`src/rtl/decoder_scan.sv`:
```
// decoder_scan: registered IN_W-to-2^IN_W one-hot decoder.
// Direct mode decodes a handshaked code. Scan mode sweeps every output line in
// ascending order, holding each one for dwell+1 cycles, then pulses done.
module decoder_scan #(
    parameter int IN_W        = 4,
    parameter int DWELL_W     = 8,
    parameter bit OUT_ACT_LOW = 1'b0,
    localparam int OUT_W      = 1 << IN_W
) (
    input  logic               clk,
    input  logic               rst,
    input  logic               en,
    input  logic               mode,
    input  logic [IN_W-1:0]    din,
    input  logic               din_valid,
    input  logic               start,
    input  logic [DWELL_W-1:0] dwell,
    output logic [OUT_W-1:0]   dout,
    output logic               dout_valid,
    output logic [IN_W-1:0]    idx,
    output logic               busy,
    output logic               done
);

    typedef enum logic [1:0] {
        ST_IDLE,
        ST_SCAN,
        ST_DONE
    } state_t;

    // Idle pattern: all zeros for active-high lines, all ones for active-low.
    localparam logic [OUT_W-1:0] INACTIVE = {OUT_W{OUT_ACT_LOW}};
    localparam logic [IN_W-1:0]  LAST_IDX = {IN_W{1'b1}};

    state_t             r_state;
    logic [DWELL_W-1:0] r_dwell;
    logic [DWELL_W-1:0] r_cnt;
    logic [IN_W-1:0]    r_idx;
    logic [OUT_W-1:0]   r_dout;
    logic               r_valid;
    logic               r_busy;
    logic               r_done;

    logic [IN_W-1:0]    w_next_idx;
    logic               w_scan_req;
    logic               w_dir_req;

    // Line pattern for code k; XOR with the idle pattern applies the polarity.
    function automatic logic [OUT_W-1:0] f_code(input logic [IN_W-1:0] k);
        logic [OUT_W-1:0] v;
        v    = '0;
        v[k] = 1'b1;
        return v ^ INACTIVE;
    endfunction

    assign w_next_idx = r_idx + 1'b1;
    // mode picks which strobe counts; the other strobe is ignored.
    assign w_scan_req = mode & start;
    assign w_dir_req  = ~mode & din_valid;

    // Control FSM with every output registered.
    always_ff @(posedge clk or posedge rst) begin
        if (rst) begin
            r_state <= ST_IDLE;
            r_dwell <= '0;
            r_cnt   <= '0;
            r_idx   <= '0;
            r_dout  <= INACTIVE;
            r_valid <= 1'b0;
            r_busy  <= 1'b0;
            r_done  <= 1'b0;
        end else begin
            // NOTE: non-blocking assignments throughout, so every branch sees
            // pre-edge values; the pulses default low and only the branches
            // that fire them override the default.
            r_valid <= 1'b0;
            r_done  <= 1'b0;
            if (!en) begin
                // Disable aborts silently: no done, no dout_valid.
                r_state <= ST_IDLE;
                r_cnt   <= '0;
                r_idx   <= '0;
                r_dout  <= INACTIVE;
                r_busy  <= 1'b0;
            end else begin
                case (r_state)
                    ST_IDLE: begin
                        if (w_scan_req) begin
                            r_dwell <= dwell;
                            r_cnt   <= dwell;
                            r_idx   <= '0;
                            r_dout  <= f_code('0);
                            r_valid <= 1'b1;
                            r_busy  <= 1'b1;
                            r_state <= ST_SCAN;
                        end else if (w_dir_req) begin
                            r_idx   <= din;
                            r_dout  <= f_code(din);
                            r_valid <= 1'b1;
                        end
                    end
                    ST_SCAN: begin
                        if (r_cnt != '0) begin
                            r_cnt <= r_cnt - 1'b1;
                        end else if (r_idx != LAST_IDX) begin
                            r_idx   <= w_next_idx;
                            r_dout  <= f_code(w_next_idx);
                            r_valid <= 1'b1;
                            r_cnt   <= r_dwell;
                        end else begin
                            // Last line has served its dwell: finish the sweep.
                            r_idx   <= '0;
                            r_dout  <= INACTIVE;
                            r_busy  <= 1'b0;
                            r_done  <= 1'b1;
                            r_state <= ST_DONE;
                        end
                    end
                    ST_DONE: begin
                        // One-cycle gap: strobes are not accepted here.
                        r_state <= ST_IDLE;
                    end
                    default: begin
                        r_state <= ST_IDLE;
                    end
                endcase
            end
        end
    end

    assign dout       = r_dout;
    assign dout_valid = r_valid;
    assign idx        = r_idx;
    assign busy       = r_busy;
    assign done       = r_done;

endmodule

```
`config.mk`:
```
export PLATFORM = ihp-sg13g2
export DESIGN_NAME = decoder_scan
export DESIGN_NICKNAME = d
export VERILOG_FILES = /design/src/rtl/decoder_scan.sv
export SDC_FILE = /design/constraint.sdc
export NUM_CORES = 1
export LEC_CHECK = 0
export BUFFER_PORTS_ARGS = -buffer_cell sg13g2_buf_4
export CORE_MARGIN = 18
export CORE_UTILIZATION = 60
export DETAILED_ROUTE_END_ITERATION = 16
export GPL_ROUTABILITY_DRIVEN = 0
export PLACE_DENSITY_LB_ADDON = 0.25
export SYNTH_ARGS = -nofsm -noshare
export SYNTH_HDL_FRONTEND = slang
export SYNTH_SLANG_ARGS = --single-unit
```
`constraint.sdc`:
```
create_clock -name clk -period 2.85 [get_ports clk]
set_input_delay 0.57 -clock clk [delete_from_list [all_inputs] [get_ports clk]]
set_output_delay 0.57 -clock clk [all_outputs]
set_load 0.1 [all_outputs]
```
==> impl_metrics.tcl, run 1 <==
set metrics [dict create \
    route.detailed.drc 0 \
    yosysTopAreaCell "dfrbpq_1" \
    fin_area_mm2 0.00473 \
    finalCritPeriodShare_pct 62.7 \
    p_seq_share_pct 64.1 \
    cts_buffers 9 \
    core_area_mm2 0.00644 \
    slew-limit-headroom_pct 80.6 \
    fp.dieW_um 117 \
    synth_compound_area_share_pct 19.7 \
    port_buffers 40 \
    tightest_slew_ps 485 \
    worstSkewPairLatency_ps 230 \
    areaGrowthSynthToFinish_pct 18.9 \
    synthMuxAreaShare_pct 4.11 \
    first_global_vias 2038 \
    multi_input_area_mm2 0.00176 \
    antenna_found_initial 0 \
    fmax_mhz 560 \
    p_comb_share_pct 16.8 \
    diodes 0 \
    synth.distinct_cells 29 \
    p_leak_nw 133 \
    p_sw_mw 0.314 \
    arrival_ps 1880 \
    skew_ps 5.56 \
    drv_fanout 0 \
    cp-end-kind "flip-flop" \
    antenna_left 0 \
    initial_core_util_pct 61.8 \
    synth_comb_area_leader "simple AND/OR/NAND/NOR gates" \
    tritoncts "built" \
    power_density_mw_per_mm2 288 \
    io_pins 41 \
    fin_crit_ps 1790 \
    vias_per_cell 6.77 \
    synth_seq_area_share_pct 50.5 \
    final_common_cell "buf_4" \
    syn_nets 261 \
    finalHoldViolations 0 \
    post-dp-hpwl_um 5980 \
    critPathSlowestCell "a221oi_1" \
    regArea_mm2 0.00201 \
    taps 0 \
    postCtsResizedCells 0 \
    fill_cells 312 \
    cts_setup_buffers 0 \
    syn-instance-count 243 \
    synthSimpleGateAreaFrac_pct 20.0 \
    final-max-slew-violation-count 0 \
    netlist_area_mm2 0.00398 \
    crit_path_max_incr_delay_ps 460 \
    grt_pass1_wl_um 12800 \
    avgSynthCellArea_um2 16.4 \
    final_cell_mix "buf_4, o21ai_1, dfrbpq_1" \
    first_iter_violations 223 \
    final-setup-viol-count 0 \
    worstHoldPathCells 2 \
    path_clk_slew_ps 50 \
    die_h_um 117 \
    dieArea_mm2 0.0138 \
    synth-xor-area-share_pct 0.365 \
    nNetsFinal 322 \
    grtUsageTotal_pct 8.29 \
    path_buf_inv 3 \
    fin_tns_setup_ps 0 \
    overflow 0 \
    swShare_pct 23.0 \
    placed_area_mm2 0.00456 \
    postCtsHoldBufs 0 \
    crit_required_ps 2950 \
    ir_worst_vdd_uv 2730 \
    wire_per_inst_um 25.2 \
    hp-class "reg2reg" \
    cp_top_family "compound AO/OA/AOI/OAI gates" \
    clock-sinks 41 \
    routed_wl_um 7790 \
    drive_gt1_share_pct 17.2 \
    p_int_mw 1.05 \
    run_status "completed" \
    power_frac_clock_pct 19.1 \
    grt_max_degree 9 \
    crit_path_start_kind "input port" \
    path_depth 8 \
    synth_top_cell_area_share_pct 50.5 \
    critical_path_class "in2reg" \
    first_pass_iters 4 \
    root_buffer "buf_4" \
    clock_path_buffers 2 \
    ys_ff_latch 41 \
    rsz0062_at_grt "false" \
    yosys-top-cells-area "dfrbpq_1, o21ai_1, a22oi_1" \
    crit_path_cell_trace "buf_4 > nand2_1 > a21oi_1 > a221oi_1 > buf_1 > buf_1 > nand2_1 > o21ai_1" \
    ctsHtreeMaxLevel 3 \
    cp_max_fo 8 \
    vias 2093 \
    synth_warnings 1 \
    ff2ff_path_depth 7 \
    max-cap-violations 0 \
    rows 21 \
]
-- power groups by stage --
stage / Clock [mW] / Combinational (mW) / Sequential (mW)
final: 0.260 / 0.229 / 0.875
after global routing: 0.291 / 0.249 / 0.879
after CTS: 0.268 / 0.228 / 0.875
after detailed placement: 0 / 0.226 / 0.885
after global placement: 0 / 0.223 / 0.883
after floorplan: 0 / 0.123 / 0.927
-- cell type report --
cell class / instances / area share [%]
flip-flops and latches: 41 / 42.5
repair buffers: 61 / 15.5
clock inverters: 7 / 0.806
multi-input cells: 180 / 37.2
inverters: 11 / 1.27
clock buffers: 9 / 2.76
-- worst min-delay path, stage by stage (launching register included) --
cell and delay (ps):
dfrbpq_1 180, nand2_1 40, o21ai_1 40
-- state kept, by name, summed over array words and instances (netlist names) --
| signal | cells |
|---|---|
| idx | 4 |
| busy | 1 |
| r_state | 2 |
| r_dwell | 8 |
| r_cnt | 8 |
| dout_valid | 1 |
| dout | 16 |
| done | 1 |
-- Yosys cell counts (all sizes together) --
master and count:
a21o 3, a21oi 12, a221oi 2, a22oi 21
and2 3, buf 11, dfrbpq 41, inv 11
mux2 9, nand2 25, nand2b 6, nand3 4
nand3b 2, nand4 2, nor2 21, nor2b 3
nor3 11, nor4 8, o21ai 42, or2 1
or3 2, or4 2, xor2 1
-- cells by family (layout without fill, tap and decap cells) --
logic type,count (synthesis),count (layout)
buffers and inverters,22,88
DFF,41,41
xor gates and xnor gates,1,1
AOI/OAI and AO/OA,80,80
muxes,9,9
and+or+nand+nor,90,90
-- path summary, 6_finish.rpt --
check,slack [ps],start,endpoint
min in group asynchronous,610,rst,r_dwell[6]$_DFFE_PP0P_
max,1060,mode,dout[3]$_DFFE_PP0P_
max in group asynchronous,1590,rst,dout_valid$_DFF_PP0_
min reg2reg,290,dout[13]$_DFFE_PP0P_,dout[13]$_DFFE_PP0P_
max reg2reg,1130,r_cnt[0]$_DFFE_PP0P_,dout[3]$_DFFE_PP0P_
min,290,dout[13]$_DFFE_PP0P_,dout[13]$_DFFE_PP0P_
-- metrics by stage --
stage,hold slack [ps],util (%),power [mW],cells,setup slack [ps]
after global routing,306,73.5,1.42,309,926
after global placement,275,70.8,1.11,293,933
after CTS,292,73.5,1.37,309,1110
after detailed placement,278,70.8,1.11,293,873
final,289,73.5,1.36,309,1060
after floorplan,279,-,1.05,243,1360
-- layer usage --
layer | share of wire, % | wire length, um | track usage [%] | up-vias
Metal1 | - | - | - | 1037
Metal4 | 6.9 | 534 | 0.450 | 0
Metal3 | 40 | 3080 | 10.6 | 103
Metal2 | 54 | 4170 | 23.9 | 953
Metal5 | 0 | 0 | 0 | -
Power figures use the tool's default switching activity.
==> inputs of run 2 (changes only) <==
--- a/config.mk
+++ b/config.mk
@@ -7,7 +7,7 @@
 export LEC_CHECK = 0
 export BUFFER_PORTS_ARGS = -buffer_cell sg13g2_buf_4
 export CORE_MARGIN = 18
-export CORE_UTILIZATION = 60
+export CORE_UTILIZATION = 51
 export DETAILED_ROUTE_END_ITERATION = 16
 export GPL_ROUTABILITY_DRIVEN = 0
 export PLACE_DENSITY_LB_ADDON = 0.25
==> constraint.sdc (replaced) <==
create_clock -name clk -period 1.54 [get_ports clk]
set_input_delay 0.308 -clock clk [delete_from_list [all_inputs] [get_ports clk]]
set_output_delay 0.308 -clock clk [all_outputs]
set_load 0.1 [all_outputs]
==> impl_metrics.tcl, run 2 (synthesis results as in run 1) <==
set metrics [dict create \
    crit_required_ps 1630 \
    cts_setup_buffers 0 \
    slew-limit-headroom_pct 87.2 \
    clock_path_buffers 2 \
    fp.dieW_um 124 \
    drive_gt1_share_pct 18.1 \
    metal3_length_um 3340 \
    antenna_found_initial 0 \
    finalHoldViolations 0 \
    fin_crit_ps 1440 \
    grt_max_degree 9 \
    postCtsResizedCells 0 \
    wire_per_inst_um 25.4 \
    fmax_mhz 696 \
    ir_worst_vdd_uv 4240 \
    vias_per_cell 6.62 \
    drv_fanout 0 \
    final-setup-viol-count 0 \
    p_leak_nw 198 \
    fin_tns_setup_ps 0 \
    worstSkewPairLatency_ps 230 \
    max-cap-violations 0 \
    regArea_mm2 0.00201 \
    port_buffers 40 \
    final_common_cell "buf_4" \
    core_area_mm2 0.00764 \
    power_density_mw_per_mm2 527 \
    antenna_left 0 \
    fill_cells 433 \
    diodes 0 \
    route.detailed.drc 0 \
    worstHoldPathCells 3 \
    multi_input_area_mm2 0.00176 \
    root_buffer "buf_4" \
    fin_total_pwr_mw 2.55 \
    cts_buffers 9 \
    grt_pass1_wl_um 13000 \
    ctsHtreeMaxLevel 3 \
    timing.rr.end "dout[6]$_DFFE_PP0P_" \
    tightest_slew_ps 320 \
    postCtsHoldBufs 0 \
    nNetsFinal 334 \
    reg2reg_from "r_cnt[0]$_DFFE_PP0P_" \
    crit_path_start_kind "flip-flop" \
    skew_ps 7.32 \
    largest_reg_flops 16 \
    worst_hold_slack_ps 270 \
    rsz0062_at_grt "false" \
    first_pass_iters 4 \
    taps 0 \
    arrival_ps 1530 \
    regToRegSetupSlack_ps 100 \
    clock-sinks 41 \
    final-max-slew-violation-count 0 \
    first_iter_violations 137 \
    hp-class "in2reg" \
    routed_wl_um 8160 \
    cp-end-kind "flip-flop" \
    final_cell_mix "buf_4, o21ai_1, dfrbpq_1" \
    fin_ws_ps 104 \
    grtUsageTotal_pct 7.49 \
    vias 2124 \
    post-dp-hpwl_um 6370 \
    path_clk_slew_ps 50 \
    overflow 0 \
    hp-start "en" \
    tritoncts "built" \
    min_to "idx[2]$_DFFE_PP0P_" \
    cp_max_fo 8 \
    die_h_um 124 \
    ff2ff_path_depth 8 \
    dieArea_mm2 0.0155 \
    areaGrowthSynthToFinish_pct 21.7 \
    first_global_vias 2053 \
    wl_metal4_um 342 \
    finalCritPeriodShare_pct 93.3 \
    initial_core_util_pct 52.1 \
    drt-metal2-wl_um 4480 \
    run_status "completed" \
    io_pins 41 \
    rows 23 \
    critical_path_class "reg2reg" \
    place_ws_ps 71.1 \
]
run 2: area by class of cell:
class	instances	area share [%]
clock buffers	9	2.70
clock inverters	7	0.787
inverters	11	1.24
multi-input cells	180	36.4
flip-flops and latches	41	41.5
repair buffers	73	17.4
run 2: worst max path at each step:
stage	cells after the start	slack [ps]	startpoint	endpoint
final	8	100	r_cnt[0]$_DFFE_PP0P_	dout[6]$_DFFE_PP0P_
after global routing	8	5	r_cnt[0]$_DFFE_PP0P_	dout[4]$_DFFE_PP0P_
after CTS	8	110	r_cnt[0]$_DFFE_PP0P_	dout[6]$_DFFE_PP0P_
after detailed placement	9	70	start	dout[6]$_DFFE_PP0P_
after global placement	5	210	en	r_dwell[1]$_DFFE_PP0P_
after floorplan	6	80	idx[1]$_DFFE_PP0P_	r_cnt[7]$_DFFE_PP0P_
run 2: per-stage QoR:
stage,cell area [um2],instances,util (%)
detailed placement,4670,305,61.2
finish,4840,321,63.4
floorplan,3980,243,-
global placement,4660,304,61.1
global route,4840,321,63.4
CTS,4840,321,63.4
run 2: where the power goes:
part	switching, mW	internal, mW
Sequential	0.0572	1.56
Clock	0.259	0.228
Combinational	0.278	0.163
run 2: worst max-delay path: stages (launching register included):
cell and delay [ps]:
dfrbpq_1 230, or4_1 280, nor2_1 150, a221oi_1 140, buf_8 120, buf_2 80, buf_1 130, buf_1 90
o21ai_1 90
run 2: metal layers:
metal | part of all wire [%] | GRT usage (%) | vias to the layer above
Metal5 | 0 | 0 | -
Metal4 | 4.2 | 0 | 0
Metal3 | 41 | 10.5 | 61
Metal2 | 55 | 20.8 | 1000
Metal1 | - | - | 1063
==> inputs of run 3 (changes only) <==
--- a/config.mk
+++ b/config.mk
@@ -10,6 +10,7 @@
 export CORE_UTILIZATION = 51
 export DETAILED_ROUTE_END_ITERATION = 16
 export GPL_ROUTABILITY_DRIVEN = 0
+export GPL_TIMING_DRIVEN = 0
 export PLACE_DENSITY_LB_ADDON = 0.25
 export SYNTH_ARGS = -nofsm -noshare
 export SYNTH_HDL_FRONTEND = slang
==> impl_metrics.tcl, run 3 (synthesis results as in run 1) <==
set metrics [dict create \
    run_status "completed" \
    critical_path_class "reg2reg" \
    largest_reg_flops 16 \
    wire_per_inst_um 24.7 \
    cts_buffers 9 \
    tightest_slew_ps 350 \
    dieArea_mm2 0.0155 \
    worst_hold_slack_ps 267 \
    finalHoldViolations 0 \
    initial_core_util_pct 52.1 \
    rsz0062_at_grt "false" \
    first_iter_violations 191 \
    port_buffers 40 \
    regToRegSetupSlack_ps 110 \
    cp_max_fo 8 \
    ctsHtreeMaxLevel 3 \
    finalCritPeriodShare_pct 93.1 \
    metal3_length_um 3410 \
    grt_max_degree 9 \
    fin_total_pwr_mw 2.57 \
    areaGrowthSynthToFinish_pct 24.0 \
    skew_ps 7.40 \
    reg2reg_from "r_cnt[7]$_DFFE_PP0P_" \
    place_ws_ps -198 \
    core_area_mm2 0.00764 \
    root_buffer "buf_4" \
    overflow 0 \
    drv_fanout 0 \
    slew-limit-headroom_pct 86.0 \
    ir_worst_vdd_uv 4380 \
    drt-metal2-wl_um 4210 \
    fill_cells 416 \
    worstSkewPairLatency_ps 230 \
    die_h_um 124 \
    grtUsageTotal_pct 7.35 \
    arrival_ps 1550 \
    tritoncts "built" \
    nNetsFinal 335 \
    fin_crit_ps 1430 \
    max-cap-violations 0 \
    vias_per_cell 6.34 \
    fmax_mhz 698 \
    fp.dieW_um 124 \
    drive_gt1_share_pct 22.4 \
    clock_path_buffers 2 \
    hp-start "en" \
    taps 0 \
    diodes 0 \
    wl_metal4_um 336 \
    fin_ws_ps 107 \
    first_global_vias 1996 \
    antenna_found_initial 0 \
    final_cell_mix "buf_4, o21ai_1, dfrbpq_1" \
    dp.cells 301 \
    fin_tns_setup_ps 0 \
    power_density_mw_per_mm2 522 \
    crit_required_ps 1660 \
    rows 23 \
    routed_wl_um 7960 \
    first_pass_iters 4 \
    cp-end-kind "flip-flop" \
    crit_path_start_kind "flip-flop" \
    io_pins 41 \
    clock-sinks 41 \
    p_leak_nw 197 \
    final-max-slew-violation-count 0 \
    final_common_cell "buf_4" \
    postCtsHoldBufs 0 \
    startpoint "r_cnt[7]$_DFFE_PP0P_" \
    antenna_left 0 \
    vias 2040 \
    post-dp-hpwl_um 6210 \
    route.detailed.drc 0 \
    stdcell_count 322 \
    final-setup-viol-count 0 \
    hp-class "in2reg" \
    path_clk_slew_ps 50 \
    grt_pass1_wl_um 12600 \
]
-- run 3: cell types whose count changed in the layout (fill, tap and decap cells not counted), sizes merged --
cell,change
buf,+1
-- run 3: critical path: stages (launching register included) --
cell and delay (ps):
dfrbpq_2 210, or4_1 100, buf_4 90, buf_4 110, nor2_2 50, a221oi_1 170
buf_4 140, buf_4 110, buf_4 100, buf_2 120, a21o_1 120
-- run 3: final timing paths --
path / endpoint / depth (start not counted)
worst max register to register: idx[1]$_DFFE_PP0P_ / 10
min in group asynchronous: idx[2]$_DFFE_PP0P_ / 3
worst max-delay path: idx[1]$_DFFE_PP0P_ / 10
max in group asynchronous: dout[11]$_DFFE_PP0P_ / 5
worst min register to register: dout[2]$_DFFE_PP0P_ / 2
worst min-delay path: idx[2]$_DFFE_PP0P_ / 3
-- run 3: where the power goes --
group,internal (mW),switching (mW)
clock network,0.228,0.259
logic,0.187,0.278
registers,1.57,0.0523
total,1.98,0.590
-- run 3: per-stage QoR --
step / area, um2 / util [%]
after global placement: 4560 / 59.7
after detailed placement: 4690 / 61.4
final: 4930 / 64.6
after CTS: 4880 / 63.9
after global routing: 4930 / 64.6
after floorplan: 3980 / -
-- run 3: layer usage --
metal   part of all wire (%)  track usage, %
Metal5                  0.10               0
Metal4                   4.2               0
Metal2                    53            19.7
Metal3                    43            10.8
-- run 3: final cells by class --
type | count | area (um2) | area share [%]
inverters | 11 | 59.9 | 1.21
clock buffers | 9 | 131 | 2.65
flip-flops and latches | 41 | 2010 | 40.9
repair buffers | 63 | 775 | 15.7
plain buffers | 11 | 149 | 3.02
clock inverters | 7 | 38.1 | 0.773
multi-input cells | 180 | 1760 | 35.8
-- run 3: timing repair --
item / CTS / global route
pin swaps: 1 / 1
setup buffers: 1 / 4
setup endpoints to repair: 19 / 22
gates resized for setup: 6 / 7
